$ cat src/rtl/vga_timing_gen.sv
// vga_timing_gen: raster counters with a two-stage registered pipeline.
// Stage 1 issues the RAM read request; stage 2 presents the matching video and sync outputs.
module vga_timing_gen #(
   parameter int H_ACTIVE = 640,
   parameter int H_FP     = 16,
   parameter int H_SYNC   = 96,
   parameter int H_BP     = 48,
   parameter int V_ACTIVE = 480,
   parameter int V_FP     = 10,
   parameter int V_SYNC   = 2,
   parameter int V_BP     = 33,
   parameter bit SYNC_POL = 1'b0
) (
   input  logic       clk,
   input  logic       rst_n,
   input  logic       en,
   output logic       rd_req,
   output logic [9:0] rd_x,
   output logic [9:0] rd_y,
   output logic       hsync,
   output logic       vsync,
   output logic       video_on,
   output logic [9:0] pix_x,
   output logic [9:0] pix_y,
   output logic       line_start,
   output logic       frame_start
);
   localparam int H_TOTAL = H_ACTIVE + H_FP + H_SYNC + H_BP;
   localparam int V_TOTAL = V_ACTIVE + V_FP + V_SYNC + V_BP;
   localparam int H_SS    = H_ACTIVE + H_FP;
   localparam int V_SS    = V_ACTIVE + V_FP;
   logic [9:0] h_cnt, v_cnt;
   logic       hs_raw, vs_raw;
   logic       h_end, v_end, act, h_win, v_win;
   always_comb begin
      h_end = h_cnt == 10'(H_TOTAL - 1);
      v_end = v_cnt == 10'(V_TOTAL - 1);
      act   = h_cnt < 10'(H_ACTIVE) && v_cnt < 10'(V_ACTIVE);
      h_win = h_cnt >= 10'(H_SS) && h_cnt < 10'(H_SS + H_SYNC);
      v_win = v_cnt >= 10'(V_SS) && v_cnt < 10'(V_SS + V_SYNC);
   end
   always_ff @(posedge clk or negedge rst_n)
      if (!rst_n) begin
         h_cnt       <= '0;
         v_cnt       <= '0;
         rd_req      <= 1'b0;
         rd_x        <= '0;
         rd_y        <= '0;
         hs_raw      <= 1'b0;
         vs_raw      <= 1'b0;
         video_on    <= 1'b0;
         pix_x       <= '0;
         pix_y       <= '0;
         hsync       <= ~SYNC_POL;
         vsync       <= ~SYNC_POL;
         line_start  <= 1'b0;
         frame_start <= 1'b0;
      end else if (en) begin
         h_cnt       <= h_end ? '0 : h_cnt + 10'd1;
         v_cnt       <= !h_end ? v_cnt : v_end ? '0 : v_cnt + 10'd1;
         rd_req      <= act;
         rd_x        <= act ? h_cnt : '0;
         rd_y        <= act ? v_cnt : '0;
         hs_raw      <= h_win;
         vs_raw      <= v_win;
         video_on    <= rd_req;
         pix_x       <= rd_x;
         pix_y       <= rd_y;
         hsync       <= hs_raw ? SYNC_POL : ~SYNC_POL;
         vsync       <= vs_raw ? SYNC_POL : ~SYNC_POL;
         line_start  <= rd_req && rd_x == '0;
         frame_start <= rd_req && rd_x == '0 && rd_y == '0;
      end
endmodule

$ cat config.mk
export PLATFORM = ihp-sg13g2
export DESIGN_NAME = vga_timing_gen
export DESIGN_NICKNAME = d
export VERILOG_FILES = /design/src/rtl/vga_timing_gen.sv
export SDC_FILE = /design/constraint.sdc
export NUM_CORES = 1
export LEC_CHECK = 0
export BUFFER_PORTS_ARGS = -buffer_cell sg13g2_buf_2
export CAP_MARGIN = 10
export CORE_ASPECT_RATIO = 1.25
export CORE_MARGIN = 24
export CORE_UTILIZATION = 45
export CTS_BUF_LIST = sg13g2_buf_4
export CTS_CLUSTER_SIZE = 7
export DETAILED_ROUTE_END_ITERATION = 10
export GPL_TIMING_DRIVEN = 1
export PLACE_DENSITY = 0.68
export RECOVER_POWER = 100
export SLEW_MARGIN = 20
export SYNTH_ARGS = -nofsm -noshare
export SYNTH_HDL_FRONTEND = slang
export SYNTH_SLANG_ARGS = --single-unit
$ cat constraint.sdc
create_clock -name clk -period 1.2 [get_ports clk]
set_input_delay 0.24 -clock clk [delete_from_list [all_inputs] [get_ports clk]]
set_output_delay 0.24 -clock clk [all_outputs]
set_load 0.01 [all_outputs]
* Yosys cells after proc, flatten, opt, wreduce, memory -nomap -nowiden
Cells that the tools add are included.
** Word-level totals
- Output and inout bits :: 46
- Word-level logic and storage cells :: 38
- Bits in registers :: 68
- Input bits :: 3
** Operators by class
- Add/sub/neg operators :: 2
- Mux-type cells :: 6
- Reduce and logical (&&, ||, !) cells :: 8
- Order comparisons :: 6
- Eq/ne operators :: 2
** Operators by type and width (count)
- two-way mux 10 bit :: 4
- adder 10 x 1 -> 10 bit (second input constant) :: 2
- == test 10 bit (second input constant) :: 2
- zero test 10 bit :: 2
- < comparator 10 bit (second input constant) :: 2
- < comparator 10 x 9 -> 1 bit (second input constant) :: 2
- greater-or-equal comparator 10 bit (second input constant) :: 1
- greater-or-equal comparator 10 x 9 -> 1 bit (second input constant) :: 1
- logical AND 1 bit :: 5
- two-way mux 1 bit :: 2
- AND reduction 2 bit :: 1

* Depth between registers and ports, before layout
- Depth after elaboration :: 3
- Gate-level depth with buffers :: 6

* Worst setup path after synthesis
Ideal clock, no wire load.
- Path kind :: input port to flip-flop
- From :: input port en
- To :: register v_cnt[8]
- Setup slack :: 0.148 ns
- Data arrival time :: 0.928 ns
- Path buffers :: 2
- Stages on the path :: 6
- Cells stage by stage :: and4_1 > buf_2 > nand4_1 > buf_4 > nor4_2 > xor2_1
** Between the ends
- Word-level cells in the longest chain between the ends :: 1
** RTL lines
- start: declaration :: line 16 : input logic en,
- AND reduction 2 bit (no source line)
- end signal: assignment :: line 60 : v_cnt <= !h_end ? v_cnt : v_end ? '0 : v_cnt + 10'd1;
- end: declaration :: line 32 : logic [9:0] h_cnt, v_cnt;
Every way passes these cells.
A chain may end at the register's enable or synchronous reset.

* Final worst setup path
- From :: register h_cnt[7]
- To :: register rd_y[6]
** Between the ends
- Word-level cells in the longest chain between the ends :: 3
** RTL lines
- start: declaration :: line 32
- start signal: assignment :: line 59 : h_cnt <= h_end ? '0 : h_cnt + 10'd1;
- < comparator 10 bit :: line 38 : act = h_cnt < 10'(H_ACTIVE) && v_cnt < 10'(V_ACTIVE);
- logical AND 1 bit :: line 38
- two-way mux 10 bit :: line 63 : rd_y <= act ? v_cnt : '0;
- end signal: assignment :: line 63
- end: declaration :: line 19 : output logic [9:0] rd_y,
Every way passes these cells.

==> results.py <==
metrics = {
    "synthesis": {
        "ys.warnings.count": 1,
        "syn_inst": 246,
        "yosysSeqAreaShare": 0.632,
        "synth_cell_types": 28,
        "avgSynthCellArea_um2": 20.8,
        "synth.cell_area_um2": 5120,
        "synth_seq_cells": 66,
    },
    "floorplan": {
        "fp.dieH_um": 167,
        "core_um2": 10800,
        "io_pins": 49,
        "start_util": 0.475,
        "taps": 0,
        "rows": 30,
        "die_x_um": 143,
        "die-area_um2": 24000,
    },
    "worst_setup_path": {
        "startpoint": "h_cnt[7]",
        "critPathSlowestCell": "and4_1",
        "worstSetupPathType": "flip-flop to flip-flop",
        "critPathMaxStageDelay_ns": 0.26,
        "required_ns": 1.37,
        "worstReg2RegStart": "h_cnt[7]",
        "end_kind": "flip-flop",
        "crit_top_cell": "buf_1",
        "startpoint_type": "flip-flop",
        "crit_arrival_ns": 1.29,
        "worst-path-max-fanout": 8,
        "crit_path_cell_trace": "buf_1 -> o21ai_1 -> and4_1 -> buf_1 -> a22oi_1 -> inv_1",
    },
    "global_route": {
        "grt_start_max_net_pins": 17,
        "grt_pass1_wl_um": 14000,
        "grt_pass1_vias": 2067,
        "grt_overflow": 0,
        "antenna_found_initial": 0,
        "grt_use_total": 0.0544,
    },
    "cts": {
        "htree_levels": 4,
        "clk_pin_slew_ns": 0.04,
        "cts_tree": "done",
        "clkSinkCount": 66,
        "clk_root_buffer_cell": "buf_4",
        "holdBufCountCts": 0,
        "cts_inserted_buffers": 17,
        "clk_latency_ns": 0.28,
        "ctsLongestPathBuffers": 2,
    },
    "timing": {
        "hold_viol": 0,
        "fin_crit_ns": 1.13,
        "slew_headroom": 0.911,
        "finClkSkew_ns": 0.00588,
        "worst_slew_pin_slew_ns": 0.222,
        "drv_slew": 0,
        "post-route-period-util": 0.939,
        "max_freq_ghz": 0.887,
        "setup-violations-final": 0,
        "drv_fanout": 1,
    },
    "route": {
        "dr_wl_metal4_um": 202,
        "dr_wl_metal3_um": 3600,
        "avgRoutedWirePerCell_um": 24.7,
        "wl_metal2_um": 5000,
        "drt_iter0_markers": 100,
        "dr_total_vias": 2001,
        "via_per_inst": 5.62,
        "detail-route-antenna-nets": 0,
        "drt-pass1-iter-count": 4,
        "wl_um": 8800,
        "drcViolationCount": 0,
    },
    "cells_and_area": {
        "syn_to_final_growth_pct": 17.6,
        "final_area_um2": 6020,
        "antenna_cells": 0,
        "drive_above_1_share": 0.0646,
        "nets": 347,
    },
    "power_and_ir_drop": {
        "powerDensity_nw_per_um2": 861,
        "power.total_mw": 5.18,
        "ir_drop_mv": 6.19,
        "p_leak_nw": 322,
    },
    "place": {
        "dpl.hpwl_um": 6850,
        "routabilityCongestion": 0.482,
        "placed_cell_area_um2": 5780,
        "port_buffers": 46,
    },
    "min_path": {
        "holdCritPathClass": "primary input to flip-flop",
        "hp-start": "en",
    },
    "job": {
        "maxCapViolCount": 0,
    },
    "run_status": {
        "outcome": "finished with violations",
        "violations": "fanout limit",
    },
}
==> repair_timing <==
action	4_1_cts	5_1_grt
endpoints found under the setup margin	0	3
setup buffers	0	2
resized for setup	0	1
==> placed cells by master (no fill, tap or decap), drive strengths merged, types with 4 or more instances in the layout <==
cell type,Yosys,layout
a21o,8,8
nor3,7,7
a22oi,20,20
xor2,4,4
dfrbpq,66,66
and2,6,6
xnor2,9,9
nand2,17,17
mux2,21,21
nand3,5,5
o21ai,11,11
buf,12,107
nor4,11,11
inv,30,44
==> cell usage after synthesis <==
master / instances / share of area
tielo: 1 / 0.0014
xnor2_1: 9 / 0.026
nand4_1: 3 / 0.0064
inv_1: 30 / 0.032
and2_1: 6 / 0.011
nor2_1: 3 / 0.0043
nor3_2: 1 / 0.0032
a21oi_1: 2 / 0.0035
nor4_2: 2 / 0.0085
nand3_1: 5 / 0.0089
nand2_1: 17 / 0.024
nor4_1: 9 / 0.019
mux2_1: 21 / 0.074
xor2_1: 4 / 0.011
a22oi_1: 20 / 0.042
and3_1: 1 / 0.0025
nor3_1: 6 / 0.011
or3_1: 1 / 0.0025
or2_1: 2 / 0.0035
buf_4: 1 / 0.0028
buf_2: 2 / 0.0035
and4_1: 3 / 0.0085
a21o_1: 8 / 0.020
dfrbpq_1: 66 / 0.63
or4_1: 1 / 0.0028
o21ai_1: 11 / 0.019
buf_1: 9 / 0.013
nand2b_1: 2 / 0.0035
==> stage by stage <==
step / TNS (ns) / hold slack [ns] / util / setup slack, ns / instances
4_1_cts: 0 / 0.237 / 0.566 / 0.0633 / 354
6_report: 0 / 0.263 / 0.559 / 0.0731 / 356
2_1_floorplan: 0 / 0.268 / - / 0.148 / 247
5_1_grt: -0.000991 / 0.255 / 0.559 / -0.000991 / 356
3_3_place_gp: 0 / 0.280 / 0.536 / 0.0200 / 323
3_5_place_dp: -0.0676 / 0.282 / 0.536 / -0.0180 / 323
==> per-layer routing <==
metal | part of all wire | track usage | up-vias
Metal1 | - | - | 1112
Metal2 | 0.57 | 0.150 | 850
Metal3 | 0.41 | 0.0752 | 39
Metal5 | 0 | 0 | -
Metal4 | 0.023 | 0 | 0
==> flip-flops by register name, indices dropped and copies added (netlist names) <==
register     flops
h_cnt           10
pix_x           10
rd_x            10
v_cnt           10
pix_y            9
rd_y             9
frame_start      1
hs_raw           1
hsync            1
line_start       1
rd_req           1
video_on         1
vs_raw           1
vsync            1
==> kinds of logic after synthesis <==
| kind of cell | count (synthesis) | share of synthesized area |
|---|---|---|
| other cells | 1 | 0.00142 |
| simple gates | 62 | 0.119 |
| xor+xnor | 13 | 0.0369 |
| buf+inv | 42 | 0.0511 |
| flops | 66 | 0.632 |
| compound gates | 41 | 0.0853 |
| mux | 21 | 0.0745 |
==> cell type report <==
class	instances	area, um^2
Inverter	30	163
Timing Repair Buffer	90	662
Clock buffer	17	247
Multi-Input combinational cell	137	1620
Tie cell	2	14.5
Clock inverter	14	76.2
Sequential cell	66	3230
Fill cell	609	4760
==> critical path: cells and delay by family, from the launching register on <==
kind                   cells  cell delay [ns]
AOI/OAI and AO/OA          2             0.21
buffers and inverters      3             0.34
and+or+nand+nor            1             0.26
DFF                        1             0.20
==> worst paths after layout <==
kind / slack [ns] / cells past startpoint / to
worst max register to register: 0.07 / 6 / rd_y[6]
max in group asynchronous: 0.53 / 3 / pix_x[2]
worst min register to register: 0.29 / 2 / line_start
worst min-delay path: 0.26 / 3 / vsync
worst max-delay path: 0.07 / 6 / rd_y[6]
min in group asynchronous: 0.34 / 2 / v_cnt[0]
==> where the power goes <==
| part | internal, mW | total [mW] | switching [mW] |
|---|---|---|---|
| Sequential | 3.36 | 3.50 | 0.137 |
| Combinational | 0.273 | 0.606 | 0.333 |
| Clock | 0.549 | 1.08 | 0.529 |
No activity file was read; power rests on OpenSTA's default activity.
